<file path="src/rtl/seq_pkg.sv">
// Shared definitions for the serializer front end and the sequence detector benches.
package seq_pkg;

    typedef enum logic {
        SER_IDLE  = 1'b0,
        SER_SHIFT = 1'b1
    } ser_state_e;

    localparam int unsigned SER_WIDTH   = 8;
    localparam logic [3:0]  DET_PATTERN = 4'b1011;

endpackage

</file>
<file path="src/rtl/ser_pend_buf.sv">
// One-entry pending word register for bit_serializer, with full flag and ready decode.
module ser_pend_buf
    import seq_pkg::*;
#(
    parameter int unsigned WIDTH = SER_WIDTH
) (
    input  logic             clk_i,
    input  logic             rst_ni,
    input  logic             push_i,
    input  logic             pop_i,
    input  logic [WIDTH-1:0] data_i,
    output logic [WIDTH-1:0] data_o,
    output logic             full_o,
    output logic             ready_o
);

    logic             full_d, full_q;
    logic             en_d, en_q;
    logic [WIDTH-1:0] data_d, data_q;

    always_comb begin
        full_d = full_q;
        data_d = data_q;
        en_d   = 1'b1;
        if (pop_i) begin
            full_d = 1'b0;
        end
        if (push_i) begin
            full_d = 1'b1;
            data_d = data_i;
        end
    end

    // en_q keeps ready low during reset and raises it on the first edge after release.
    always_ff @(posedge clk_i or negedge rst_ni) begin
        if (!rst_ni) begin
            full_q <= 1'b0;
            en_q   <= 1'b0;
            data_q <= '0;
        end else begin
            full_q <= full_d;
            en_q   <= en_d;
            data_q <= data_d;
        end
    end

    assign data_o  = data_q;
    assign full_o  = full_q;
    assign ready_o = en_q & ~full_q;

endmodule

</file>
<file path="src/rtl/bit_serializer.sv">
// Parallel-to-serial front end: streams WIDTH-bit words onto x one bit per clock, gap-free.
module bit_serializer
    import seq_pkg::*;
#(
    parameter int unsigned WIDTH     = SER_WIDTH,
    parameter bit          MSB_FIRST = 1'b1,
    parameter bit          IDLE_BIT  = 1'b0
) (
    input  logic             clk,
    input  logic             reset,
    input  logic [WIDTH-1:0] din,
    input  logic             din_valid,
    output logic             din_ready,
    output logic             x,
    output logic             x_valid,
    output logic             frame_start,
    output logic             busy
);

    localparam int unsigned    CW   = $clog2(WIDTH);
    localparam logic [CW-1:0]  LAST = CW'(WIDTH - 1);

    ser_state_e       state_d, state_q;
    logic [CW-1:0]    cnt_d, cnt_q;
    logic [WIDTH-1:0] sreg_d, sreg_q;
    logic             x_d, x_q;
    logic             xv_d, xv_q;
    logic             fs_d, fs_q;

    logic             accept, last, load;
    logic [WIDTH-1:0] load_word;
    logic             pend_push, pend_pop, pend_full, pend_ready;
    logic [WIDTH-1:0] pend_data;

    function automatic logic head(input logic [WIDTH-1:0] w);
        return MSB_FIRST ? w[WIDTH-1] : w[0];
    endfunction

    function automatic logic [WIDTH-1:0] tail(input logic [WIDTH-1:0] w);
        return MSB_FIRST ? (w << 1) : (w >> 1);
    endfunction

    assign accept    = din_valid & pend_ready;
    assign last      = (state_q == SER_SHIFT) && (cnt_q == LAST);
    assign pend_pop  = last & pend_full;
    // On the last bit with an empty buffer the incoming word bypasses straight to the shifter.
    assign pend_push = accept & (state_q == SER_SHIFT) & ~last;

    ser_pend_buf #(
        .WIDTH (WIDTH)
    ) u_pend (
        .clk_i   (clk),
        .rst_ni  (reset),
        .push_i  (pend_push),
        .pop_i   (pend_pop),
        .data_i  (din),
        .data_o  (pend_data),
        .full_o  (pend_full),
        .ready_o (pend_ready)
    );

    always_comb begin
        state_d   = state_q;
        cnt_d     = cnt_q;
        sreg_d    = sreg_q;
        x_d       = x_q;
        xv_d      = xv_q;
        fs_d      = fs_q;
        load      = 1'b0;
        load_word = '0;
        unique case (state_q)
            SER_IDLE: begin
                if (accept) begin
                    load      = 1'b1;
                    load_word = din;
                end
            end
            SER_SHIFT: begin
                if (last) begin
                    if (pend_full) begin
                        load      = 1'b1;
                        load_word = pend_data;
                    end else if (accept) begin
                        load      = 1'b1;
                        load_word = din;
                    end else begin
                        state_d = SER_IDLE;
                        cnt_d   = '0;
                        x_d     = IDLE_BIT;
                        xv_d    = 1'b0;
                        fs_d    = 1'b0;
                    end
                end else begin
                    x_d    = head(sreg_q);
                    sreg_d = tail(sreg_q);
                    cnt_d  = cnt_q + CW'(1);
                    fs_d   = 1'b0;
                end
            end
        endcase
        // The first bit goes straight to x; the shifter keeps the remaining bits.
        if (load) begin
            state_d = SER_SHIFT;
            cnt_d   = '0;
            x_d     = head(load_word);
            sreg_d  = tail(load_word);
            xv_d    = 1'b1;
            fs_d    = 1'b1;
        end
    end

    always_ff @(posedge clk or negedge reset) begin
        if (!reset) begin
            state_q <= SER_IDLE;
            cnt_q   <= '0;
            sreg_q  <= '0;
            x_q     <= IDLE_BIT;
            xv_q    <= 1'b0;
            fs_q    <= 1'b0;
        end else begin
            state_q <= state_d;
            cnt_q   <= cnt_d;
            sreg_q  <= sreg_d;
            x_q     <= x_d;
            xv_q    <= xv_d;
            fs_q    <= fs_d;
        end
    end

    assign x           = x_q;
    assign x_valid     = xv_q;
    assign frame_start = fs_q;
    assign busy        = (state_q == SER_SHIFT) | pend_full;
    assign din_ready   = pend_ready;

endmodule

</file>
<file path="config.mk">
export PLATFORM = ihp-sg13g2
export DESIGN_NAME = bit_serializer
export DESIGN_NICKNAME = d
export VERILOG_FILES = /design/src/rtl/seq_pkg.sv /design/src/rtl/ser_pend_buf.sv /design/src/rtl/bit_serializer.sv
export SDC_FILE = /design/constraint.sdc
export NUM_CORES = 1
export LEC_CHECK = 0
export BUFFER_PORTS_ARGS = -buffer_cell sg13g2_buf_2
export CAP_MARGIN = 20
export CORE_AREA = 22 22 85 88
export CTS_BUF_LIST = sg13g2_buf_2
export CTS_CLUSTER_SIZE = 6
export DETAILED_ROUTE_END_ITERATION = 10
export DIE_AREA = 0 0 107 110
export GPL_TIMING_DRIVEN = 0
export PLACE_DENSITY = 0.88
export SLEW_MARGIN = 5
export SYNTH_ARGS = -nofsm -noshare
export SYNTH_HDL_FRONTEND = slang
export SYNTH_SLANG_ARGS = --single-unit
</file>
<file path="constraint.sdc">
create_clock -name clk -period 1.1 [get_ports clk]
set_input_delay 0.275 -clock clk [delete_from_list [all_inputs] [get_ports clk]]
set_output_delay 0.275 -clock clk [all_outputs]
set_load 0.01 [all_outputs]
</file>
<file path="ihp-sg13g2_excerpts/config.mk">
# From ihp-sg13g2/config.mk (excerpt)
# A value set with ?= is a default, which the design's own settings replace.
export DONT_USE_CELLS += \
sg13g2_lgcp_1 \
sg13g2_sighold \
sg13g2_slgcp_1 \
sg13g2_dfrbp_2
export IO_PLACER_V ?= Metal2
export IO_PLACER_H ?= Metal3
export CORE_MARGIN ?= 17.5
export PLACE_DENSITY ?= 0.65
export MIN_ROUTING_LAYER    ?= Metal2
export MAX_ROUTING_LAYER    ?= Metal5
</file>
<file path="ihp-sg13g2_excerpts/tech.lef">
# From ihp-sg13g2/lef/sg13g2_tech.lef (excerpt)
LAYER Metal1
  TYPE ROUTING ;
  DIRECTION HORIZONTAL ;
  PITCH 0.42 ;
  WIDTH 0.16 ;
END Metal1
LAYER Metal2
  TYPE ROUTING ;
  DIRECTION VERTICAL ;
  PITCH 0.48 ;
  WIDTH 0.20 ;
END Metal2
LAYER Metal3
  TYPE ROUTING ;
  DIRECTION HORIZONTAL ;
  PITCH 0.42 ;
  WIDTH 0.20 ;
END Metal3
LAYER Metal4
  TYPE ROUTING ;
  DIRECTION VERTICAL ;
  PITCH 0.48 ;
  WIDTH 0.20 ;
END Metal4
LAYER Metal5
  TYPE ROUTING ;
  DIRECTION HORIZONTAL ;
  PITCH 0.42 ;
  WIDTH 0.20 ;
END Metal5
# From ihp-sg13g2/lef/sg13g2_stdcell.lef (excerpt)
SITE CoreSite
  CLASS CORE ;
  SIZE 0.48 BY 3.78 ;
END CoreSite
</file>
<file path="ihp-sg13g2_excerpts/setRC.tcl">
# From ihp-sg13g2/setRC.tcl (excerpt)
# kohm/um and pF/um, for estimates until the routed wires are extracted.
set_layer_rc -layer Metal2 -resistance 2.53519E-03 -capacitance 1.69121E-04
set_layer_rc -layer Metal3 -resistance 1.54329E-03 -capacitance 1.82832E-04
set_layer_rc -layer Metal4 -resistance 6.31424E-04 -capacitance 1.66454E-04
set_layer_rc -layer Metal5 -resistance 6.84051E-04 -capacitance 8.57431E-05
set_wire_rc -signal -resistance 2.07259E-03 -capacitance 1.73072E-04
set_wire_rc -clock -resistance 2.48603E-03 -capacitance 1.44812E-04
</file>
<file path="ihp-sg13g2_excerpts/cells.lib">
/* Parts of the Liberty data used for synthesis and timing (excerpt, values as in the source). It
   holds, for a selection of cell families, the type with the most total area after synthesis of the
   first run. It also covers part of the worst setup path after layout of the first run. Delay
   tables are given for some arcs of that path, cut to the rows and columns near its slews and
   loads. Everything else is left out. */
/* ihp-sg13g2/lib/sg13g2_stdcell_typ_1p20V_25C.lib */
library (sg13g2_stdcell_typ_1p20V_25C) {
  delay_model : table_lookup;
  capacitive_load_unit (1,pf);
  leakage_power_unit : "1pW";
  time_unit : "1ns";
  voltage_unit : "1V";
  nom_temperature : 25;
  nom_voltage : 1.2;
  operating_conditions (sg13g2_stdcell_typ_1p20V_25C) {
    process : 1;
    temperature : 25;
    voltage : 1.2;
  }
  lu_table_template (TIMING_DELAY_7x7ds1) {
    variable_1 : input_net_transition;
    variable_2 : total_output_net_capacitance;
  }
  cell (sg13g2_a22oi_1) {
    area : 10.8486;
    cell_leakage_power : 138.865;
    pin (Y) {
      direction : "output";
      function : "!((A1*A2)+(B1*B2))";
    }
    pin (A1) {
      direction : "input";
      capacitance : 0.00310361;
    }
    pin (A2) {
      direction : "input";
      capacitance : 0.00309569;
    }
    pin (B1) {
      direction : "input";
      capacitance : 0.00303787;
    }
    pin (B2) {
      direction : "input";
      capacitance : 0.00301539;
    }
  }
  cell (sg13g2_buf_2) {
    area : 9.072;
    pin (X) {
      direction : "output";
      function : "A";
      timing () {
        related_pin : "A";
        timing_sense : positive_unate;
        timing_type : combinational;
        cell_fall (TIMING_DELAY_7x7ds1) {
          index_1 ("0.0186, 0.0966");
          index_2 ("0.001, 0.0468");
          values ( \
            "0.0610477, 0.122568", \
            "0.0973287, 0.160149" \
          );
        }
      }
    }
    pin (A) {
      direction : "input";
      capacitance : 0.00261926;
    }
  }
  cell (sg13g2_buf_8) {
    area : 23.5872;
    pin (X) {
      direction : "output";
      function : "A";
      timing () {
        related_pin : "A";
        timing_sense : positive_unate;
        timing_type : combinational;
        cell_fall (TIMING_DELAY_7x7ds1) {
          index_1 ("0.0186, 0.0966, 0.174");
          index_2 ("0.001, 0.1872, 0.312");
          values ( \
            "0.0630408, 0.128584, 0.164302", \
            "0.100198, 0.166951, 0.202729", \
            "0.124937, 0.193854, 0.229647" \
          );
        }
      }
    }
    pin (A) {
      direction : "input";
      capacitance : 0.00856578;
    }
  }
  cell (sg13g2_dfrbpq_1) {
    area : 48.9888;
    cell_leakage_power : 510.516;
    pin (Q) {
      direction : "output";
      function : "IQ";
    }
    pin (CLK) {
      direction : "input";
      capacitance : 0.00276968;
    }
    pin (D) {
      direction : "input";
      capacitance : 0.00141962;
    }
    pin (RESET_B) {
      direction : "input";
      capacitance : 0.00508666;
    }
    ff (IQ,IQN) {
      clear : "RESET_B'";
      clocked_on : "CLK";
      next_state : "D";
    }
  }
  cell (sg13g2_dfrbpq_2) {
    area : 50.8032;
    pin (Q) {
      direction : "output";
      function : "IQ";
      timing () {
        related_pin : "CLK";
        timing_sense : non_unate;
        timing_type : rising_edge;
        cell_fall (TIMING_DELAY_7x7ds1) {
          index_1 ("0.0186, 0.0966, 0.174");
          index_2 ("0.001, 0.0468, 0.078");
          values ( \
            "0.166796, 0.229169, 0.264228", \
            "0.204373, 0.266674, 0.301771", \
            "0.229688, 0.291984, 0.327085" \
          );
        }
      }
    }
    pin (CLK) {
      direction : "input";
      capacitance : 0.00277906;
    }
    pin (D) {
      direction : "input";
      capacitance : 0.00142328;
    }
    pin (RESET_B) {
      direction : "input";
      capacitance : 0.00513072;
    }
    ff (IQ,IQN) {
      clear : "RESET_B'";
      clocked_on : "CLK";
      next_state : "D";
    }
  }
  cell (sg13g2_mux2_1) {
    area : 18.144;
    cell_leakage_power : 246.339;
    pin (X) {
      direction : "output";
      function : "(!S*A0)+(S*A1)";
    }
    pin (A0) {
      direction : "input";
      capacitance : 0.00278055;
    }
    pin (A1) {
      direction : "input";
      capacitance : 0.00288461;
    }
    pin (S) {
      direction : "input";
      capacitance : 0.00505031;
    }
  }
  cell (sg13g2_nand2b_1) {
    area : 9.072;
    cell_leakage_power : 128.618;
    pin (Y) {
      direction : "output";
      function : "!(!A_N*B)";
    }
    pin (A_N) {
      direction : "input";
      capacitance : 0.00224218;
    }
    pin (B) {
      direction : "input";
      capacitance : 0.00302537;
    }
  }
  cell (sg13g2_o21ai_1) {
    area : 9.072;
    cell_leakage_power : 126.64;
    pin (Y) {
      direction : "output";
      function : "!((A1+A2)*B1)";
    }
    pin (A1) {
      direction : "input";
      capacitance : 0.00337155;
    }
    pin (A2) {
      direction : "input";
      capacitance : 0.0033406;
    }
    pin (B1) {
      direction : "input";
      capacitance : 0.00320963;
    }
  }
  cell (sg13g2_or2_1) {
    area : 9.072;
    pin (X) {
      direction : "output";
      function : "(A+B)";
      timing () {
        related_pin : "A";
        timing_sense : positive_unate;
        timing_type : combinational;
        cell_fall (TIMING_DELAY_7x7ds1) {
          index_1 ("0.0186, 0.0966");
          index_2 ("0.001, 0.0234");
          values ( \
            "0.0927283, 0.157376", \
            "0.122088, 0.187558" \
          );
        }
      }
    }
    pin (A) {
      direction : "input";
      capacitance : 0.00246875;
    }
    pin (B) {
      direction : "input";
      capacitance : 0.00229712;
    }
  }
}
</file>
# [Use of the excerpt's cells after synthesis of the first run]
[synth_cell_usage] cell_type="dfrbpq_1" count=24 area_um2=1175.7
[synth_cell_usage] cell_type="mux2_1" count=14 area_um2=254.0
[synth_cell_usage] cell_type="a22oi_1" count=11 area_um2=119.3
[synth_cell_usage] cell_type="nand2b_1" count=9 area_um2=81.6
[synth_cell_usage] cell_type="o21ai_1" count=6 area_um2=54.4
[synth_cell_usage] cell_type="buf_8" count=1 area_um2=23.6
[synth_cell_usage] cell_type="or2_1" count=2 area_um2=18.1
[synth_cell_usage] cell_type="buf_2" count=1 area_um2=9.1
[synth_cell_usage] cell_type="other types (16)" count=46 area_um2=422.8
[synth_cell_usage] cell_type="all cells" count=114 area_um2=2158.7

# [Worst setup path after layout of the first run, arc by arc]
# Loads are pin plus wire capacitance. Wire resistance can move a delay away from a plain table lookup.
[layout_launch] path_kind="register -> output" launch_clk_at_ns=0.2079
[layout_arcs] cell_type="dfrbpq_2" pins="CLK->Q" edges="rise->fall" wire_delay_in_ns=0.0000 in_slew_ns=0.0738 output_load_pF=0.0200 cell_delay_ns=0.2190 out_arrival_ns=0.4269
[layout_arcs] cell_type="buf_8" pins="A->X" edges="fall->fall" wire_delay_in_ns=0.0004 in_slew_ns=0.0432 output_load_pF=0.0202 cell_delay_ns=0.0815 out_arrival_ns=0.5088
[layout_arcs] cell_type="buf_8" pins="A->X" edges="fall->fall" wire_delay_in_ns=0.0003 in_slew_ns=0.0237 output_load_pF=0.0363 cell_delay_ns=0.0778 out_arrival_ns=0.5868
[layout_arcs] cell_type="or2_1" pins="A->X" edges="fall->fall" wire_delay_in_ns=0.0004 in_slew_ns=0.0283 output_load_pF=0.0042 cell_delay_ns=0.1058 out_arrival_ns=0.6930
[layout_arcs] cell_type="buf_2" pins="A->X" edges="fall->fall" wire_delay_in_ns=0.0000 in_slew_ns=0.0309 output_load_pF=0.0128 cell_delay_ns=0.0825 out_arrival_ns=0.7756
[layout_capture] t_arrival_ns=0.7758 t_required_ns=0.8250 slack_ns=0.0492

==> results_dict.tcl, run 1 <==
set metrics [dict create \
    end_kind "output port" \
    dp_hpwl_um 2970 \
    die_x_um 107 \
    combPwrFrac_pct 29.2 \
    min_path_type "in -> reg" \
    cap_violations 0 \
    switching_power_uw 739 \
    grt_pass1_wl_um 6120 \
    clk_path_buf_depth 2 \
    yosysTopAreaCellShare_pct 54.5 \
    place.gp.congestion 0.475 \
    critPathArrivalTime_ns 0.78 \
    tightest_slew_ns 0.244 \
    postSynthCellCount 114 \
    worst_setup_path_start_kind "register" \
    crit_top_cell "buf_8" \
    fp.dieH_um 110 \
    netlist_top_cells_area "dfrbpq_1 54%, mux2_1 12%, a22oi_1 5.5%, a221oi_1 4.0%, nand2b_1 3.8%" \
    clock_skew_ns 0.0126 \
    nets 155 \
    htree_num_levels 2 \
    yosys_warnings 1 \
    finalCriticalPeriod_ns 1.05 \
    cts_tree "built" \
    core_um2 4040 \
    antenna_found_initial 0 \
    power_leakage_nw 115 \
    critical-path-max-stage-delay_ns 0.22 \
    yosysUniqueCellTypes 24 \
    p_total_mw 3.01 \
    fin_crit_sh_pct 95.5 \
    outcome "finished, final reports clean" \
    grt.total_usage_pct 4.83 \
    drtPass1Iterations 4 \
    synth_area_um2 2160 \
    drc 0 \
    dr_wl_metal3_um 1640 \
    critical_path_class "reg -> out" \
    slowest_stage "dfrbpq_2" \
    grt.overflow.total 0 \
    ant_nets 0 \
    seq_area_frac_synth_pct 54.5 \
    area_growth_pct 13.9 \
    die_area_um2 11800 \
    synthFlopType "dfrbpq_1" \
    clk_latency_ns 0.21 \
    finalHoldViolations 0 \
    clk_pin_slew_ns 0.07 \
    power_density_nw_per_um2 1220 \
    tns_ns 0 \
    synth_seq_cells 24 \
    taps 0 \
    vias 930 \
    post_drt_via_cell_ratio 6.55 \
    worstPathRequired_ns 0.82 \
    dr.first_iter.drc_count 83 \
    grt_max_degree 9 \
    final-setup-viol-count 0 \
    power.clock.fraction_pct 8.9 \
    slew_violations 0 \
    synth_area_leader_cell "dfrbpq_1" \
    switching_share_pct 24.6 \
    root_buffer "buf_2" \
    hold_buffers 0 \
    fmax_mhz 952 \
    synth_fp_nets 125 \
    drive_above_1_share_pct 23.9 \
    ir_drop_mv 6.59 \
    wl_metal2_um 2230 \
    internal_power_mw 2.27 \
    cts_buffers 5 \
    timing.slew.headroom_pct 90.3 \
    io_buffers 15 \
    p_seq_share_pct 61.9 \
    grt_pass1_vias 988 \
    crit_fanout 8 \
    metal4_length_um 68 \
    start_util_pct 53.4 \
    tritoncts_num_sinks 24 \
    wl_per_cell_um 27.7 \
    rows 17 \
    syn_area_per_cell_um2 18.9 \
    wl_um 3930 \
    drv_fanout 0 \
    path_cells "buf_8, buf_8, or2_1, buf_2" \
    diodes 0 \
    ios 16 \
    largest_register_ff_count 8 \
]
==> stage by stage <==
stage	util (%)	hold slack, ns	instance area [um^2]	instances	setup WS [ns]
final	60.9	0.269	2460	142	0.0492
after global routing	60.9	0.257	2460	142	-0.00369
after CTS	59.7	0.265	2410	142	0.00838
after detailed placement	58.1	0.303	2350	136	-0.0904
after global placement	56.8	0.282	2300	129	-0.0587
after floorplan	-	0.270	2160	114	0.146
==> placed cells by master (no fill, tap or decap) <==
cell and n:
buf_2 22, a221oi_1 6, dfrbpq_1 19, or2_1 2, buf_4 2, and4_2 1
nand2_1 3, nand2b_1 9, o21ai_1 6, buf_1 8, and2_1 5, inv_1 9
tiehi 1, dfrbpq_2 5, a22oi_1 11, mux2_1 14, nor2b_1 2, nor2_1 5
nand3_1 2, buf_8 4, xor2_1 1, nand3b_1 1, nor3_1 1, a21oi_1 2
or3_1 1
==> power by group through the flow <==
stage / logic [mW] / clock network (mW) / registers, mW
finish: 0.880 / 0.267 / 1.86
global route: 0.967 / 0.295 / 1.89
CTS: 0.826 / 0.267 / 1.85
detailed placement: 0.793 / 0 / 1.87
global placement: 0.731 / 0 / 1.85
floorplan: 0.575 / 0 / 1.83
==> path summary, 6_finish.rpt <==
kind,end,slack [ns],start,depth (start not counted)
setup / recovery,busy,0.05,state_q$_DFF_PN0_,4
hold / removal,u_pend.data_o[5]$_DFFE_PN0P_,0.27,din[5],2
setup reg to reg,sreg_q[6]$_DFFE_PN0P_,0.06,cnt_q[1]$_DFFE_PN0P_,7
hold reg to reg,cnt_q[2]$_DFFE_PN0P_,0.31,cnt_q[2]$_DFFE_PN0P_,1
max in group asynchronous,x$_DFFE_PN0P_,0.44,reset,3
min in group asynchronous,x_valid$_DFFE_PN0P_,0.35,reset,2
==> synth_stat cells, drive strengths merged, types with 2 or more instances <==
master	instances
o21ai	6
a221oi	6
nand3	2
mux2	14
or2	2
a22oi	11
nor2	5
inv	9
buf	8
a21oi	2
nor2b	2
dfrbpq	24
nand2	3
and2	5
nand2b	9
==> cell type report <==
class / instances / area (um^2)
fillers: 210 / 1580
inverters: 9 / 49.0
tie cells: 1 / 7.26
multi-input cells: 72 / 838
repair buffers: 25 / 243
clock buffers: 5 / 45.4
flip-flops and latches: 24 / 1180
plain buffers: 6 / 92.5
==> critical path, delay by kind of cell, from the launching register on <==
kind                   cells  cell delay (ns)
and+or+nand+nor            1             0.11
buffers and inverters      3             0.24
DFF                        1             0.22
==> cell families (layout without fill, tap and decap cells) <==
group	count (synthesis)	after routing	synth area share [%]
and+or+nand+nor	32	32	13.4
AOI/OAI and AO/OA	25	25	12.9
DFF	24	24	54.5
buffers and inverters	17	45	6.47
muxes	14	14	11.8
other	1	1	0.336
xor gates and xnor gates	1	1	0.672
==> repair_timing <==
action | CTS | global route
gates resized for setup | 5 | 10
endpoints found under the setup margin | 11 | 6
pin swaps | 1 | 0
gates cloned | 0 | 0
setup buffers | 2 | 1
==> routing by layer <==
metal | GRT usage [%] | part of all wire [%]
Metal5 | 0 | 0
Metal4 | 0.204 | 1.7
Metal3 | 7.29 | 42
Metal2 | 12.4 | 57
Power figures use the tool's default switching activity.
==> run 2: changes to the inputs <==
--- a/config.mk
+++ b/config.mk
@@ -7,13 +7,15 @@
 export LEC_CHECK = 0
 export BUFFER_PORTS_ARGS = -buffer_cell sg13g2_buf_2
 export CAP_MARGIN = 20
-export CORE_AREA = 22 22 85 88
+export CELL_PAD_IN_SITES_DETAIL_PLACEMENT = 1
+export CELL_PAD_IN_SITES_GLOBAL_PLACEMENT = 1
+export CORE_MARGIN = 22
+export CORE_UTILIZATION = 48
 export CTS_BUF_LIST = sg13g2_buf_2
 export CTS_CLUSTER_SIZE = 6
 export DETAILED_ROUTE_END_ITERATION = 10
-export DIE_AREA = 0 0 107 110
 export GPL_TIMING_DRIVEN = 0
-export PLACE_DENSITY = 0.88
+export PLACE_DENSITY = 0.92
 export SLEW_MARGIN = 5
 export SYNTH_ARGS = -nofsm -noshare
 export SYNTH_HDL_FRONTEND = slang
==> run 2 against run 1 <==
Highest routed layer unchanged. Via count up 1.6%. Hold slack worse by 0.0087 ns. Critical path type unchanged. Clock-buffer cell count unchanged. Total power up 3.1%. Die area up 4.8%. Clock power up 4%. Combinational power up 8.0%. First-iteration DRC count down 51%. Setup slack worse by 0.0059 ns. Critical endpoint unchanged.
==> results_dict.tcl, run 2 (same netlist as run 1, synthesis figures left out) <==
set metrics [dict create \
    slowest_stage "dfrbpq_2" \
    drive_above_1_share_pct 24.8 \
    largest_register_ff_count 8 \
    slew_violations 0 \
    diodes 0 \
    die_x_um 111 \
    cap_violations 0 \
    r2r-end "sreg_q[6]$_DFFE_PN0P_" \
    ir_drop_mv 10.2 \
    end_kind "output port" \
    start_util_pct 50.4 \
    outcome "finished, final reports clean" \
    place.gp.congestion 0.504 \
    clk_pin_slew_ns 0.07 \
    final_cells 145 \
    finalCriticalPeriod_ns 1.06 \
    grt.overflow.total 0 \
    finalHoldViolations 0 \
    rsz0062_at_grt "true" \
    drv_fanout 0 \
    area_growth_pct 17.1 \
    fp.dieH_um 111 \
    final-setup-viol-count 0 \
    grt_pass1_vias 998 \
    nets 158 \
    drc 0 \
    holdWs_ns 0.260 \
    rows 17 \
    crit_fanout 8 \
    post_drt_via_cell_ratio 6.52 \
    dp_hpwl_um 3100 \
    power_density_nw_per_um2 1230 \
    power_leakage_nw 111 \
    final_cell_mix "21 x buf_2, 19 x dfrbpq_1, 14 x mux2_1" \
    rr_worst_depth 7 \
    dp.cells 136 \
    fmax_mhz 946 \
    grt_max_degree 9 \
    tightest_slew_ns 0.253 \
    fin_crit_sh_pct 96.1 \
    antenna_found_initial 0 \
    crit_path_start "u_pend.full_o$_DFFE_PN0P_" \
    io_buffers 15 \
    clk_latency_ns 0.21 \
    tritoncts_num_sinks 24 \
    worst_setup_path_start_kind "register" \
    worstPathRequired_ns 0.82 \
    path_cells "buf_8, buf_16, or2_1, buf_2" \
    vias 945 \
    critical_path_class "reg -> out" \
    wl_per_cell_um 29.4 \
    grt_pass1_wl_um 6630 \
    ant_nets 0 \
    core_um2 4290 \
    p_total_mw 3.10 \
    fin_ws_ns 0.0434 \
    cts_tree "built" \
    critical-path-max-stage-delay_ns 0.23 \
    taps 0 \
    tns_ns 0 \
    die_area_um2 12300 \
    dr.first_iter.drc_count 41 \
    clk_path_buf_depth 2 \
    critPathArrivalTime_ns 0.78 \
    r2r_slack_ns 0.06 \
    timing.slew.headroom_pct 89.9 \
    final_common_cell "buf_2" \
    ios 16 \
    root_buffer "buf_2" \
    wl_um 4260 \
    cp-endpoint "busy" \
    dp_slack_ns -0.113 \
    grt.total_usage_pct 5.01 \
    cts_buffers 5 \
    drtPass1Iterations 4 \
    reg2reg_from "cnt_q[0]$_DFFE_PN0P_" \
    htree_num_levels 2 \
    min_path_type "in -> reg" \
    clock_skew_ns 0.00593 \
]
-- run 2: layout make-up --
| cell class | instances | area, um^2 |
|---|---|---|
| buffer | 7 | 114 |
| clock buffer | 5 | 45.4 |
| fill | 276 | 1760 |
| inverter | 9 | 49.0 |
| multi-input combinational | 72 | 849 |
| sequential | 24 | 1180 |
| tie | 1 | 7.26 |
| timing repair buffer | 27 | 279 |
-- run 2: worst min-delay path by stage --
stage                                from                           end  depth (start not counted)
floorplan           sreg_q[1]$_DFFE_PN0P_         sreg_q[1]$_DFFE_PN0P_                          2
global placement    sreg_q[1]$_DFFE_PN0P_         sreg_q[1]$_DFFE_PN0P_                          2
detailed placement  sreg_q[1]$_DFFE_PN0P_         sreg_q[2]$_DFFE_PN0P_                          2
CTS                                din[1]  u_pend.data_o[1]$_DFFE_PN0P_                          2
global route                       din[1]  u_pend.data_o[1]$_DFFE_PN0P_                          2
finish                             din[1]  u_pend.data_o[1]$_DFFE_PN0P_                          2
-- run 2: per-layer routing --
metal	wire length (um)	GRT usage, %	up-vias	part of all wire (%)
Metal5	0	0	-	0
Metal4	55	0.275	0	1.3
Metal3	1760	6.96	10	41
Metal2	2450	13.7	452	57
Metal1	-	-	483	-
-- run 2: what timing repair did --
item	4_1_cts	5_1_grt
resized for setup	9	10
hold endpoints to repair	0	0
setup endpoints to repair	18	15
pin swaps	1	2
setup buffers	1	4
hold buffers	0	0
-- run 2: worst max-delay path, delay by kind of cell, from the launching register on --
family                 cells  cell delay, ns
flip-flops                 1            0.23
buffers and inverters      3            0.24
AND/OR/NAND/NOR            1            0.09
-- run 2: report_power, final --
group / internal, mW / switching [mW] / total (mW)
clock: 0.0913 / 0.186 / 0.278
sequential: 1.70 / 0.178 / 1.87
combinational: 0.536 / 0.414 / 0.950
total: 2.32 / 0.778 / 3.10
-- run 2: stage by stage --
stage / instance area [um^2] / util (%)
floorplan: 2160 / -
global placement: 2300 / 53.5
detailed placement: 2350 / 54.7
CTS: 2420 / 56.5
global route: 2530 / 59.0
finish: 2530 / 59.0
==> run 3: changes to the inputs <==
--- a/config.mk
+++ b/config.mk
@@ -5,17 +5,18 @@
 export SDC_FILE = /design/constraint.sdc
 export NUM_CORES = 1
 export LEC_CHECK = 0
+export ABC_AREA = 1
 export BUFFER_PORTS_ARGS = -buffer_cell sg13g2_buf_2
 export CAP_MARGIN = 20
 export CELL_PAD_IN_SITES_DETAIL_PLACEMENT = 1
 export CELL_PAD_IN_SITES_GLOBAL_PLACEMENT = 1
 export CORE_MARGIN = 22
-export CORE_UTILIZATION = 48
+export CORE_UTILIZATION = 46
 export CTS_BUF_LIST = sg13g2_buf_2
 export CTS_CLUSTER_SIZE = 6
 export DETAILED_ROUTE_END_ITERATION = 10
 export GPL_TIMING_DRIVEN = 0
-export PLACE_DENSITY = 0.92
+export PLACE_DENSITY = 0.9
 export SLEW_MARGIN = 5
 export SYNTH_ARGS = -nofsm -noshare
 export SYNTH_HDL_FRONTEND = slang
==> constraint.sdc (replaced) <==
create_clock -name clk -period 1.1 [get_ports clk]
set_input_delay 0.275 -clock clk [delete_from_list [all_inputs] [get_ports clk]]
set_output_delay 0.275 -clock clk [all_outputs]
set_load 0.1 [all_outputs]
==> run 3 against run 2 <==
Clock skew increased by 0.0050 ns. Synthesized cell count increased by 9.6%. Sequential power shrank 2%. Setup slack got worse by 0.013 ns. Global-route usage is 0.24 points higher. Clock-buffer cell count unchanged. Clock power grew 5%. Cell count up 17%. Non-clock buffer count up 9. Register-to-register slack worse by 0.03 ns. First-iteration DRC count down 7.3%. Critical path type is now reg -> reg. Highest routed layer unchanged.
==> results_dict.tcl, run 3 <==
set metrics [dict create \
    synth_area_um2 2100 \
    worstPathRequired_ns 1.20 \
    diodes 0 \
    p_seq_share_pct 54.1 \
    combPwrFrac_pct 37.2 \
    drive_above_1_share_pct 28.8 \
    fin_ws_ns 0.0299 \
    synth_fp_nets 136 \
    ant_nets 0 \
    hold_buffers 0 \
    root_buffer "buf_2" \
    seq_area_frac_synth_pct 56.0 \
    synthFlopType "dfrbpq_1" \
    tightest_slew_ns 0.255 \
    finalCriticalPeriod_ns 1.07 \
    internal_power_mw 2.27 \
    power.clock.fraction_pct 8.7 \
    cap_violations 0 \
    critPathArrivalTime_ns 1.17 \
    timing.slew.headroom_pct 89.8 \
    fmax_mhz 934 \
    finalHoldViolations 0 \
    dr.first_iter.drc_count 38 \
    path_buf_inv 5 \
    antenna_found_initial 0 \
    clk_pin_slew_ns 0.08 \
    synth_common_cells "39 x nand2_1, 24 x dfrbpq_1, 15 x nand3_1" \
    path_cells "buf_16, nor2b_2, nand2_2, buf_8, inv_4, buf_8, nand2_2, buf_8, mux2_1" \
    final_cell_mix "34 x nand2_1, 23 x buf_2, 21 x dfrbpq_1" \
    area_growth_pct 24.5 \
    power_leakage_nw 104 \
    synth.most_common_cell "nand2_1" \
    syn_area_per_cell_um2 16.8 \
    grt_pass1_wl_um 6990 \
    clk_path_buf_depth 2 \
    ios 16 \
    place.gp.congestion 0.482 \
    post_drt_via_cell_ratio 6.18 \
    slew_violations 0 \
    fp.dieH_um 112 \
    clock_skew_ns 0.0110 \
    postSynthCellCount 125 \
    core_um2 4320 \
    outcome "finished, final reports clean" \
    htree_num_levels 2 \
    worst_setup_path_start_kind "register" \
    grt_max_degree 9 \
    final_common_cell "nand2_1" \
    die_area_um2 12400 \
    taps 0 \
    yosysTopAreaCellShare_pct 56.0 \
    cp_top_family "buffers and inverters" \
    die_x_um 112 \
    yosysUniqueCellTypes 20 \
    end_kind "register" \
    p_total_mw 3.37 \
    synth_area_leader_cell "dfrbpq_1" \
    critical_path_class "reg -> reg" \
    drv_fanout 0 \
    vias 1051 \
    start_util_pct 48.6 \
    final-setup-viol-count 0 \
    min_path_type "in -> reg" \
    critical-path-max-stage-delay_ns 0.22 \
    switching_power_mw 1.11 \
    ir_drop_mv 9.81 \
    synth_seq_cells 24 \
    largest_register_ff_count 8 \
    fin_crit_sh_pct 97.3 \
    grt.overflow.total 0 \
    netlist_top_cells_area "dfrbpq_1 56%, nand2_1 13%, nand3_1 6.5%, mux2_1 6.1%, nand4_1 3.1%" \
    cts_tree "built" \
    tritoncts_num_sinks 24 \
    wl_per_cell_um 28.7 \
    nets 183 \
    dp_hpwl_um 3210 \
    clk_latency_ns 0.22 \
    slowest_stage "dfrbpq_2" \
    crit_top_cell "buf_8" \
    crit_fanout 8 \
    switching_share_pct 32.8 \
    drc 0 \
    yosys_warnings 1 \
    drtPass1Iterations 4 \
    cts_buffers 5 \
    dp_slack_ns -0.501 \
    grt.total_usage_pct 5.25 \
    power_density_nw_per_um2 1290 \
    rows 17 \
    wl_um 4890 \
    io_buffers 15 \
    grt_pass1_vias 1092 \
]
-- run 3: worst register-to-register path, stage by stage, from the launching register on --
cell and delay, ns:
dfrbpq_2 0.22, buf_16 0.08, nor2b_2 0.07, nand2_2 0.08, buf_8 0.09, inv_4 0.03, buf_8 0.07, nand2_2 0.07
buf_8 0.11, mux2_1 0.14
-- run 3: path summary, 6_finish.rpt --
check | from | cells after the start | slack (ns) | end
max in group asynchronous | reset | 3 | 0.40 | sreg_q[1]$_DFFE_PN0P_
setup reg to reg | u_pend.full_o$_DFFE_PN0P_ | 9 | 0.03 | u_pend.data_o[5]$_DFFE_PN0P_
setup / recovery | u_pend.full_o$_DFFE_PN0P_ | 9 | 0.03 | u_pend.data_o[5]$_DFFE_PN0P_
hold reg to reg | u_pend.data_o[1]$_DFFE_PN0P_ | 2 | 0.31 | u_pend.data_o[1]$_DFFE_PN0P_
hold / removal | din[1] | 3 | 0.25 | u_pend.data_o[1]$_DFFE_PN0P_
min in group asynchronous | reset | 2 | 0.38 | u_pend.data_o[0]$_DFFE_PN0P_
-- run 3: logic make-up after synthesis --
| group | after synthesis | share of synthesized area, % |
|---|---|---|
| buffers and inverters | 13 | 5.27 |
| DFF | 24 | 56.0 |
| other | 1 | 0.346 |
| AOI/OAI and AO/OA | 9 | 3.97 |
| muxes | 7 | 6.05 |
| and+or+nand+nor | 71 | 28.3 |
-- run 3: layer usage --
metal   track usage, %  vias up  wire [um]  part of all wire (%)
Metal1               -      524          -                     -
Metal2            14.8      509       2860                    59
Metal3            7.24       18       1920                    39
Metal4               0        0        107                   2.2
Metal5               0        -          0                     0
-- run 3: area by class of cell --
class	count	area, um^2
buffer	2	14.5
tie	1	7.26
multi-input combinational	87	833
inverter	10	76.2
timing repair buffer	41	457
fill	292	1700
sequential	24	1180
clock buffer	5	45.4
-- run 3: metrics by stage --
stage                     utilization (%)  TNS [ns]  instances  area [um^2]  hold slack (ns)
after floorplan                         -     -2.93        125         2100            0.268
after global placement               51.8         0        140         2240            0.280
after detailed placement             53.6     -6.07        151         2320            0.288
after CTS                            57.7         0        162         2490            0.256
after global routing                 60.5    -0.124        170         2610            0.240
final                                60.5         0        170         2610            0.250
-- run 3: power by group through the flow --
| stage | sequential [mW] | combinational, mW | clock (mW) |
|---|---|---|---|
| 2_1_floorplan | 1.89 | 0.634 | 0 |
| 3_3_place_gp | 1.79 | 0.927 | 0 |
| 3_5_place_dp | 1.82 | 1.01 | 0 |
| 4_1_cts | 1.81 | 1.11 | 0.283 |
| 5_1_grt | 1.85 | 1.35 | 0.320 |
| 6_report | 1.83 | 1.25 | 0.292 |
-- run 3: repair_timing --
action,CTS,global route
setup buffers,7,8
setup endpoints to repair,23,20
pin swaps,2,3
resized for setup,18,14
endpoints found under the hold margin,0,0
